`config.mk`:
```
export PLATFORM = asap7
export DESIGN_NAME = serial_packet_decoder
export DESIGN_NICKNAME = d
export VERILOG_FILES = /design/src/rtl/serial_packet_decoder.sv
export SDC_FILE = /design/constraint.sdc
export NUM_CORES = 1
export LEC_CHECK = 0
export BUFFER_PORTS_ARGS = -buffer_cell BUFx2_ASAP7_75t_R
export CAP_MARGIN = 10
export CORE_MARGIN = 1.5
export CORE_UTILIZATION = 59
export CORNER = BC
export DETAILED_ROUTE_END_ITERATION = 10
export PLACE_DENSITY = 0.86
export RECOVER_POWER = 50
export SYNTH_ARGS = -nofsm -noshare
export SYNTH_HDL_FRONTEND = slang
export SYNTH_SLANG_ARGS = --single-unit
```
`constraint.sdc`:
```
# times in ps, capacitances in fF
create_clock -name iClock -period 740 [get_ports iClock]
set_clock_uncertainty 10 [all_clocks]
set_input_delay 222 -clock iClock [delete_from_list [all_inputs] [get_ports iClock]]
set_output_delay 222 -clock iClock [all_outputs]
set_load 2 [all_outputs]
```
`src/rtl/serial_packet_decoder.sv`:
```
// rtl/serial_packet_decoder.sv - SOF/LEN/payload/CHK frame decoder with buffered valid/ready drain
// Optional inter-byte timeout: define PACKET_DECODER_TIMEOUT_EN to enable.
module serial_packet_decoder #(
  parameter logic [7:0] SyncByte       = 8'hA5,
  parameter int         MaxPayload     = 16,
  parameter int         ClockFrequency = 16000000,
  parameter int         BaudRate       = 115200,
  parameter int         TimeoutBits    = 30
) (
  input  logic       iClock,
  input  logic       iResetN,
  input  logic [7:0] iData,
  input  logic       iReceived,
  input  logic       iError,
  output logic [7:0] oData,
  output logic       oValid,
  input  logic       iReady,
  output logic       oFirst,
  output logic       oLast,
  output logic       oFrameOk,
  output logic       oFrameError,
  output logic [1:0] oErrorCode,
  output logic       oOverrun
);

  localparam int         IndexWidth = (MaxPayload > 1) ? $clog2(MaxPayload) : 1;
  localparam logic [7:0] MaxLength  = 8'(MaxPayload);

  typedef enum logic [2:0] {
    sHunt,
    sLength,
    sPayload,
    sChecksum,
    sDrain
  } stateT;

  stateT      state, stateNext;
  logic [7:0] frameLength, frameLengthNext;
  logic [7:0] byteCount, byteCountNext;
  logic [7:0] sum, sumNext;
  logic       frameOk, frameOkNext;
  logic       frameError, frameErrorNext;
  logic [1:0] errorCode, errorCodeNext;
  logic       overrun, overrunNext;
  logic       bufferWrite;
  logic       inFrame;
  logic       timeoutHit;
  logic [7:0] lastIndex;

  logic [7:0] buffer [MaxPayload];

  // Byte count doubles as the write index while filling and the read index while draining.
  assign lastIndex = frameLength - 8'd1;
  assign inFrame   = (state == sLength) || (state == sPayload) || (state == sChecksum);

`ifdef PACKET_DECODER_TIMEOUT_EN
  localparam int TimeoutClocks = ClockFrequency / BaudRate * TimeoutBits;
  localparam int GapWidth      = $clog2(TimeoutClocks);

  logic [GapWidth-1:0] gapCount;

  // Gap counter: clocks since the last byte strobe, only while a frame is being assembled.
  always_ff @(posedge iClock) begin
    if (!iResetN || !inFrame || iReceived) begin
      gapCount <= '0;
    end else begin
      gapCount <= gapCount + 1'b1;
    end
  end

  assign timeoutHit = inFrame && !iReceived && (gapCount == GapWidth'(TimeoutClocks - 1));
`else
  localparam int unusedTimeoutClocks = ClockFrequency / BaudRate * TimeoutBits;

  assign timeoutHit = 1'b0;
`endif

  // State, frame bookkeeping and registered status pulses.
  always_ff @(posedge iClock) begin
    if (!iResetN) begin
      state       <= sHunt;
      frameLength <= 8'd0;
      byteCount   <= 8'd0;
      sum         <= 8'd0;
      frameOk     <= 1'b0;
      frameError  <= 1'b0;
      errorCode   <= 2'd0;
      overrun     <= 1'b0;
    end else begin
      state       <= stateNext;
      frameLength <= frameLengthNext;
      byteCount   <= byteCountNext;
      sum         <= sumNext;
      frameOk     <= frameOkNext;
      frameError  <= frameErrorNext;
      errorCode   <= errorCodeNext;
      overrun     <= overrunNext;
    end
  end

  // Payload buffer write; contents need no reset since only validated frames are read.
  always_ff @(posedge iClock) begin
    if (iResetN && bufferWrite) begin
      buffer[byteCount[IndexWidth-1:0]] <= iData;
    end
  end

  // Next-state logic: frame parsing, checksum validation and drain sequencing.
  always_comb begin
    stateNext       = state;
    frameLengthNext = frameLength;
    byteCountNext   = byteCount;
    sumNext         = sum;
    frameOkNext     = 1'b0;
    frameErrorNext  = 1'b0;
    errorCodeNext   = errorCode;
    overrunNext     = 1'b0;
    bufferWrite     = 1'b0;

    case (state)
      sHunt: begin
        if (iReceived && (iData == SyncByte)) begin
          stateNext = sLength;
        end
      end

      sLength: begin
        if (iReceived) begin
          if ((iData == 8'd0) || (iData > MaxLength)) begin
            frameErrorNext = 1'b1;
            errorCodeNext  = 2'd1;
            stateNext      = sHunt;
          end else begin
            frameLengthNext = iData;
            sumNext         = iData;
            byteCountNext   = 8'd0;
            stateNext       = sPayload;
          end
        end
      end

      sPayload: begin
        if (iReceived) begin
          bufferWrite   = 1'b1;
          sumNext       = sum + iData;
          byteCountNext = byteCount + 8'd1;
          if (byteCount == lastIndex) begin
            stateNext = sChecksum;
          end
        end
      end

      sChecksum: begin
        if (iReceived) begin
          if (iData == sum) begin
            frameOkNext   = 1'b1;
            byteCountNext = 8'd0;
            stateNext     = sDrain;
          end else begin
            frameErrorNext = 1'b1;
            errorCodeNext  = 2'd2;
            stateNext      = sHunt;
          end
        end
      end

      sDrain: begin
        overrunNext = iReceived;
        if (iReady) begin
          if (byteCount == lastIndex) begin
            stateNext = sHunt;
          end else begin
            byteCountNext = byteCount + 8'd1;
          end
        end
      end

      default: begin
        stateNext = sHunt;
      end
    endcase

    // Line errors and gaps abort any frame under assembly and win over a same-cycle byte.
    if (inFrame && (iError || timeoutHit)) begin
      stateNext      = sHunt;
      bufferWrite    = 1'b0;
      frameOkNext    = 1'b0;
      frameErrorNext = 1'b1;
      errorCodeNext  = 2'd3;
    end
  end

  // Output stream is a direct view of the buffer at the drain index, zero when idle.
  always_comb begin
    oValid      = (state == sDrain);
    oData       = oValid ? buffer[byteCount[IndexWidth-1:0]] : 8'd0;
    oFirst      = oValid && (byteCount == 8'd0);
    oLast       = oValid && (byteCount == lastIndex);
    oFrameOk    = frameOk;
    oFrameError = frameError;
    oErrorCode  = errorCode;
    oOverrun    = overrun;
  end

endmodule

```
== Word-level counts from Yosys, hierarchy flattened ==
Memory sizes are Yosys's and may differ from the RTL's. A register that Yosys moved wholly into a read port is not among the register bits.
Cells that the tools add are included.
W data, S select, Z words.

* Bits in registers: 32
* Memory bits (writable): 128
* Output and inout port bits: 16
* Memories kept: 1

{| class="wikitable"
|+ Memory list
! memory !! words !! bits a word !! read ports !! clocked after Yosys merged registers in !! wr ports !! RTL line !! source
|-
| buffer || 16 || 8 || 1 || 1 || 1 || 50 || <nowiki>logic [7:0] buffer [MaxPayload];</nowiki>
|}

* Add/subtract/negate cells: 3
* Order comparisons: 1
* Equality and inequality tests: 21
* Multiplexer cells: 43
* Bitwise operators: 4
* Reductions and logical operators: 22

{| class="wikitable"
|+ Operators by type and width
! kind !! count
|-
| $mux W8 || 11
|-
| $pmux W8 S4 || 1
|-
| $mux W3 || 8
|-
| $eq A8 B8 Y1 || 2
|-
| $logic_not A8 Y1 || 2
|-
| $pmux W8 S2 || 1
|-
| $pmux W3 S5 || 1
|-
| $mux W2 || 6
|-
| $ne A2 B2 Y1 const B || 6
|-
| $mux W1 || 11
|-
| $ne A3 B2 Y1 const B || 3
|-
| $add A8 B1 Y8 const B || 1
|-
| $add A8 B8 Y8 || 1
|-
| $eq A8 B8 Y1 const B || 1
|-
| $gt A8 B5 Y1 const B || 1
|-
| $mux W4 || 2
|-
| $ne A2 B1 Y1 const B || 4
|-
| $reduce_and A8 Y1 || 1
|-
| $sub A8 B1 Y8 const B || 1
|-
| $reduce_and A7 Y1 || 1
|-
| $eq A3 B2 Y1 const B || 2
|-
| $logic_and A1 B1 Y1 || 5
|-
| $reduce_and A5 Y1 || 1
|-
| $not A1 Y1 || 4
|-
| other kinds (15) || 17
|}

== Longest topological paths before layout ==
Gate-level depths: netlist of run 1.

* Word-level depth: 8
* Mapped depth: 11
* Mapped depth without buffers: 11

== Least setup slack after synthesis of run 1 ==
OpenSTA, ideal clock, no wires.

* Path type: register -> output
* Start: register (tool-made name)
* End: output oData[7]
* Arrival: 198.8 ps
* Data required time: 508.0 ps
* Slack: 309.2 ps
* Stages on the path, launching flop included: 8
* Buffers on the path: 2
* Path through: DFFHQNx1 -> BUFx2 -> INVx1 -> BUFx2 -> OA211x2 -> OR3x1 -> OA211x2 -> OA21x2

{| class="wikitable"
|+ RTL lines
! what !! RTL line !! source
|-
| end: declaration || 15 || <nowiki>output logic [7:0] oData,</nowiki>
|}

==> results of run 1 <==
-- metal layers --
| metal | global-route usage | routed length (um) |
|---|---|---|
| M5 | 0.01741 | 44 |
| M6 | 0 | 0 |
| M7 | 0 | 0 |
| M4 | 0.02221 | 224 |
| M2 | 0.2227 | 927 |
| M3 | 0.1882 | 1154 |
-- how the worst max path moves through the flow --
stage | endpoint | slack, ps | depth (start not counted)
CTS | oData[7] | 140 | 9
global placement | oData[7] | 209 | 6
floorplan | oData[7] | 309 | 7
finish | oData[7] | 108 | 9
detailed placement | oData[7] | 208 | 9
global route | oData[7] | 124 | 7
-- placed cells by master (no fill, tap or decap), drive strengths merged, types with 3 or more instances in the layout --
cell type,count
CKINVDC,4
OR3,41
AND4,16
INV,107
AND3,28
OR2,14
BUF,51
AOI21,8
NAND2,124
OR4,8
OA21,103
OAI21,13
NOR2,81
OAI22,3
AOI211,6
AO21,100
XNOR2,16
DFFHQN,164
AND2,38
OA211,59
OR5,3
XOR2,3
-- kinds of logic after synthesis --
logic type / Yosys count / share of synthesized area
compound gates: 304 / 0.2539
xor+xnor: 19 / 0.02440
fa+ha+maj: 4 / 0.005295
buf+inv: 182 / 0.08726
flops: 164 / 0.3776
simple gates: 356 / 0.2515
-- final cells by class --
class	count	area, um2
Clock buffer	21	4.024
Clock inverter	11	2.158
Fill cell	1060	77.93
Inverter	100	4.374
Multi-Input combinational cell	683	67.78
Sequential cell	164	47.84
Tap cell	106	3.091
Timing Repair Buffer	30	2.216
-- synth_stat cells, drive strengths merged, types with 6 or more instances --
| library cell | n | area, um2 |
|---|---|---|
| OR4 | 8 | 0.8165 |
| XNOR2 | 16 | 2.610 |
| OA21 | 103 | 10.51 |
| INV | 100 | 4.374 |
| OR2 | 14 | 1.254 |
| AND4 | 16 | 1.648 |
| AO21 | 100 | 8.748 |
| AOI21 | 8 | 0.9331 |
| OA211 | 59 | 6.882 |
| AND2 | 38 | 3.324 |
| DFFHQN | 164 | 47.82 |
| AND3 | 28 | 2.449 |
| AOI211 | 6 | 1.050 |
| NOR2 | 81 | 7.086 |
| OAI21 | 13 | 1.516 |
| BUF | 82 | 6.678 |
| NAND2 | 124 | 10.91 |
| OR3 | 41 | 3.630 |
-- sequential cells by signal, indices dropped and copies added (netlist names), named ones only --
register / count
oFrameOk: 1
byteCount: 8
frameLength: 8
buffer: 128
state: 3
oErrorCode: 2
oOverrun: 1
oFrameError: 1
sum: 8
-- metrics by stage --
step / worst slack (ps) / area (um2) / util
after CTS: 140.0 / 131.5 / 0.6279
after global routing: 123.9 / 131.5 / 0.6279
after floorplan: 309.2 / 126.7 / -
after global placement: 209.2 / 125.3 / 0.5983
after detailed placement: 207.9 / 125.3 / 0.5983
final: 108.1 / 131.5 / 0.6279
-- report_power, final --
part,total [uW],internal (uW),switching [uW]
Sequential,374,360,14.8
Combinational,105,61.1,44.2
Clock,316,165,151
-- worst reg2reg max path: cells and delay by family (launching register included) --
kind,cells,stage delay [ps]
compound gates,2,36
flops,1,75
buf+inv,1,28
simple gates,4,162
==> flow_metrics.env, run 1 <==
export IMPL_core_area_um2=209.4
export IMPL_min_path_type="reg -> reg"
export IMPL_hold_path_endpoint="frameLength[7]"
export IMPL_insertion_delay_ps=64
export IMPL_grt_pass1_vias=7669
export IMPL_clk_path_buf_depth=2
export IMPL_start_util=0.6048
export IMPL_cts_buffers=17
export IMPL_root_buffer="BUFx4"
export IMPL_cpMostUsedCell="OA21x2"
export IMPL_area_delta_synth_final_pct=3.810
export IMPL_diodes=0
export IMPL_min_period_over_period=0.8539
export IMPL_power_leakage_uw=0.08930
export IMPL_synth_area_per_cell_um2=0.1231
export IMPL_vias=8611
export IMPL_grt_pass1_wl_um=3753
export IMPL_io_buffers=28
export IMPL_crit_path_end_kind="primary output"
export IMPL_regToRegSetupSlack_ps=427
export IMPL_cts_resized=0
export IMPL_drv_cap=0
export IMPL_grt_util_all_layers=0.09287
export IMPL_timing_hold_ws_ps=28.73
export IMPL_worst_pin_slew_ps=235.1
export IMPL_yosysWarnings=1
export IMPL_fin_tns_setup_ps=0
export IMPL_ant_nets=0
export IMPL_wl_um=2350
export IMPL_vias_per_cell=7.723
export IMPL_ir_drop_uv=2248
export IMPL_worstReg2RegStart="state[2]"
export IMPL_setup_viol=0
export IMPL_async_flop_share=0
export IMPL_seq_area_frac_synth=0.3776
export IMPL_powerDensity_mw_per_mm2=6051
export IMPL_synth_nets=1044
export IMPL_fmaxAchievable_mhz=1583
export IMPL_cts_setup_buffers=0
export IMPL_htreeDepth=4
export IMPL_crit_buf_inv=3
export IMPL_dpl_hpwl_um=1522
export IMPL_netlist_instances=1029
export IMPL_pin_count=29
export IMPL_hold_path_startpoint="frameLength[7]"
export IMPL_rows=53
export IMPL_ys_ff_latch=164
export IMPL_drt_initial_drc_count=175
export IMPL_routedWlPerCell_um=2.108
export IMPL_r2r_end="sum[2]"
export IMPL_required_ps=508
export IMPL_clkSinkCount=164
export IMPL_netlist_area_um2=126.7
export IMPL_max_stage_delay_ps=84
export IMPL_min_path_cells=1
export IMPL_grt_overflow=0
export IMPL_post_place_cells=1083
export IMPL_gp_congestion=0.5580
export IMPL_chipWidth_um=17.65
export IMPL_startpoint_type="flip-flop"
export IMPL_die_h_um=17.65
export IMPL_synth_main_ff_cell="DFFHQNx1"
export IMPL_drv_slew=0
export IMPL_cp_max_fo=69
export IMPL_dr_pass1_iters=4
export IMPL_critPathKind="reg -> out"
export IMPL_clkTransAtPathRegs_ps=15
export IMPL_grt_max_degree=70
export IMPL_slew_headroom=0.2654
export IMPL_rsz0062_at_grt="false"
export IMPL_synth_distinct_cells=43
export IMPL_crit_chain="BUFx3, AND2x2, AO21x1, OA21x2, OA21x2, INVx1, AND3x1, OA21x2, BUFx2"
export IMPL_die_area_um2=311.6
export IMPL_status="completed"
export IMPL_period_needed_ps=631.9
export IMPL_critPathTopFamily="flip-flops"
export IMPL_fin_nets=1011
export IMPL_power_uw=795.5
export IMPL_hold_viol_final=0
export IMPL_cp_arrival_ps=400
export IMPL_cts_tree="built"
export IMPL_r2r_cells=7
export IMPL_drive_above_1_share=0.3013
export IMPL_route_detailed_drc=0
export IMPL_cts_hold_buf=0
export IMPL_cp_slowest_cell="DFFHQNx2"
export IMPL_final_cells=1115
Power figures use the tool's default switching activity.
==> run 2, diff against run 1 <==
--- a/config.mk
+++ b/config.mk
@@ -5,10 +5,11 @@
 export SDC_FILE = /design/constraint.sdc
 export NUM_CORES = 1
 export LEC_CHECK = 0
+export ABC_AREA = 1
 export BUFFER_PORTS_ARGS = -buffer_cell BUFx2_ASAP7_75t_R
 export CAP_MARGIN = 10
 export CORE_MARGIN = 1.5
-export CORE_UTILIZATION = 59
+export CORE_UTILIZATION = 56
 export CORNER = BC
 export DETAILED_ROUTE_END_ITERATION = 10
 export PLACE_DENSITY = 0.86
==> constraint.sdc (replaced) <==
# times in ps, capacitances in fF
create_clock -name iClock -period 580 [get_ports iClock]
set_clock_uncertainty 10 [all_clocks]
set_input_delay 174 -clock iClock [delete_from_list [all_inputs] [get_ports iClock]]
set_output_delay 174 -clock iClock [all_outputs]
set_load 2 [all_outputs]
==> run 2 against run 1 <==
Effect of this change:
- critical path depth shrank 1
- core utilization shrank 2.4 points
- first-iteration DRC count increased by 1.7%
- clock power increased by 33%
- non-clock buffer count grew 3
- wire length rose by 11%
- critical endpoint is now oData[0]
- largest power group unchanged
==> flow_metrics.env, run 2 <==
export IMPL_pwr_share_comb=0.083
export IMPL_die_area_um2=331.6
export IMPL_r2r_end="buffer[6][5]"
export IMPL_hold_path_startpoint="buffer[4][0]"
export IMPL_wl_um=2597
export IMPL_synth_main_ff_cell="DFFHQNx1"
export IMPL_cts_hold_buf=0
export IMPL_drive_above_1_share=0.2386
export IMPL_netlist_instances=1053
export IMPL_clkSinkCount=164
export IMPL_min_path_type="reg -> reg"
export IMPL_final_common_cell="AO21x1"
export IMPL_insertion_delay_ps=65
export IMPL_crit_chain="BUFx3, INVx1, OA21x2, OA21x2, OA21x2, OA21x2, OA21x2, BUFx2"
export IMPL_synth_distinct_cells=34
export IMPL_fin_nets=1058
export IMPL_gp_congestion=0.5888
export IMPL_cts_tree="built"
export IMPL_cts_buffers=17
export IMPL_hold_viol_final=0
export IMPL_r2r_cells=6
export IMPL_rsz0062_at_grt="false"
export IMPL_crit_path_end_kind="primary output"
export IMPL_ys_ff_latch=164
export IMPL_diodes=0
export IMPL_drv_cap=0
export IMPL_multi_input_area_um2=69.63
export IMPL_powerDensity_mw_per_mm2=6824
export IMPL_pin_count=29
export IMPL_worstReg2RegStart="state[1]"
export IMPL_grt_pass1_wl_um=4106
export IMPL_cpMostUsedCell="OA21x2"
export IMPL_required_ps=396
export IMPL_final_cell_mix="AO21x1 (205), DFFHQNx1 (164), INVx1 (113), OA21x2 (113), NOR2x1 (101)"
export IMPL_slew_headroom=0.4434
export IMPL_seq_area_um2=47.82
export IMPL_grt_max_degree=65
export IMPL_synth_most_common_cell="AO21x1"
export IMPL_internal_power_uw=673.8
export IMPL_netSwitchingFraction=0.2741
export IMPL_p_clk_frac=0.453
export IMPL_dpl_hpwl_um=1801
export IMPL_min_path_cells=2
export IMPL_drt_initial_drc_count=178
export IMPL_period_needed_ps=533.8
export IMPL_yosysWarnings=1
export IMPL_synth_nets=1068
export IMPL_ir_drop_uv=2682
export IMPL_synth_area_per_cell_um2=0.1231
export IMPL_startpoint_type="flip-flop"
export IMPL_yosys_area_top_type_share=0.3691
export IMPL_critPathTopFamily="buffers and inverters"
export IMPL_min_period_over_period=0.9203
export IMPL_power_leakage_uw=0.09431
export IMPL_p_sw_uw=254.4
export IMPL_yosys_area_top_type="DFFHQNx1"
export IMPL_rows=55
export IMPL_clkTransAtPathRegs_ps=14
export IMPL_sequentialPowerShare=0.464
export IMPL_grt_util_all_layers=0.09678
export IMPL_cp_arrival_ps=350
export IMPL_route_detailed_drc=0
export IMPL_cp_max_fo=33
export IMPL_start_util=0.5750
export IMPL_async_flop_share=0
export IMPL_final_util=0.6038
export IMPL_chipWidth_um=18.21
export IMPL_io_buffers=28
export IMPL_max_stage_delay_ps=85
export IMPL_synth_common_cells="AO21x1 (205), DFFHQNx1 (164), OA21x2 (113), INVx1 (111), NOR2x1 (100)"
export IMPL_root_buffer="BUFx4"
export IMPL_grt_overflow=0
export IMPL_n_fill_cell=1106
export IMPL_vias=8857
export IMPL_cp_slowest_cell="INVx1"
export IMPL_status="completed"
export IMPL_ant_nets=0
export IMPL_routedWlPerCell_um=2.227
export IMPL_regToRegSetupSlack_ps=208
export IMPL_hold_path_endpoint="buffer[4][0]"
export IMPL_cts_setup_buffers=0
export IMPL_netlist_area_um2=129.6
export IMPL_fin_tns_setup_ps=0
export IMPL_cts_resized=0
export IMPL_seq_area_frac_synth=0.3691
export IMPL_clk_path_buf_depth=2
export IMPL_drv_slew=0
export IMPL_htreeDepth=4
export IMPL_critPathKind="reg -> out"
export IMPL_core_area_um2=225.3
export IMPL_synth_area_leaders="DFFHQNx1 (37%), AO21x1 (14%), OA21x2 (8.9%), NOR2x1 (6.8%), NAND2x1 (5.4%)"
export IMPL_setup_viol=0
export IMPL_crit_buf_inv=3
export IMPL_largest_reg_flops=128
export IMPL_grt_pass1_vias=8106
export IMPL_area_delta_synth_final_pct=4.996
export IMPL_vias_per_cell=7.596
export IMPL_dr_pass1_iters=4
export IMPL_die_h_um=18.21
export IMPL_fmaxAchievable_mhz=1873
export IMPL_worst_pin_slew_ps=178.1
-- run 2: cell count changes after synthesis, sizes merged, moves of 14 or more --
| cell | before | now |
|---|---|---|
| BUF | 82 | 62 |
| AO21 | 100 | 218 |
| AOI21 | 8 | 37 |
| AND2 | 38 | 9 |
| OR3 | 41 | 0 |
| INV | 100 | 125 |
| OA211 | 59 | 0 |
| OR2 | 14 | 0 |
| NAND2 | 124 | 97 |
| NOR2 | 81 | 107 |
| OAI21 | 13 | 40 |
-- run 2: how the worst max path moves through the flow --
stage	startpoint	to	cells past startpoint
finish	flip-flop	oData[0]	8
detailed placement	flip-flop	oData[0]	8
global route	flip-flop	oData[1]	8
CTS	flip-flop	oData[3]	8
floorplan	iData[3]	sum[6]	10
global placement	iResetN	buffer[5][7]	9
-- run 2: stage by stage --
stage               instances  power, uW  worst slack (ps)  area [um2]  hold slack (ps)
floorplan                1053      514.2             209.6       129.6            32.36
global placement         1134      522.5             128.6       129.8            33.21
detailed placement       1134      523.1             125.7       129.8            33.71
CTS                      1166      927.3             54.10       137.1            34.16
global route             1166      942.1             36.56       136.0            35.49
finish                   1166      928.4             46.22       136.0            33.98
-- run 2: routing by layer --
layer  up-vias  routed length [um]  track usage
M6           0                   4            0
M4          41                 356      0.03706
M1        3432                   -            -
M3         544                1268       0.1945
M7           -                   0            0
M5           2                  30      0.01093
M2        4838                 938       0.2276
-- run 2: power groups by stage --
stage	Sequential (uW)	Combinational (uW)	Clock, uW
after floorplan	445	68.8	0
after global placement	446	76.4	0
after detailed placement	446	76.9	0
after CTS	432	77.0	419
after global routing	431	79.8	431
final	431	76.7	421
-- run 2: tightest hold or removal path: cells and delay by family (launching register included) --
kind | cells | cell delay [ps]
flops | 1 | 38
compound gates | 2 | 18
-- run 2: cell type report --
| cell class | instances | share of cell area |
|---|---|---|
| clock buffers | 19 | 0.02969 |
| inverters | 125 | 0.04158 |
| multi-input cells | 702 | 0.5118 |
| flip-flops and latches | 164 | 0.3515 |
| well taps | 110 | 0.02358 |
| clock inverters | 13 | 0.02368 |
| repair buffers | 33 | 0.01811 |
-- run 2: cells by family (layout without fill, tap and decap cells) --
family          Yosys count  in the layout  share of synthesized area
buf+inv                 187            190                    0.08586
flops                   164            164                     0.3691
xor+xnor                 21             21                    0.02611
fa+ha+maj                 4              4                   0.005176
compound gates          413            413                     0.3128
simple gates            264            264                     0.2010
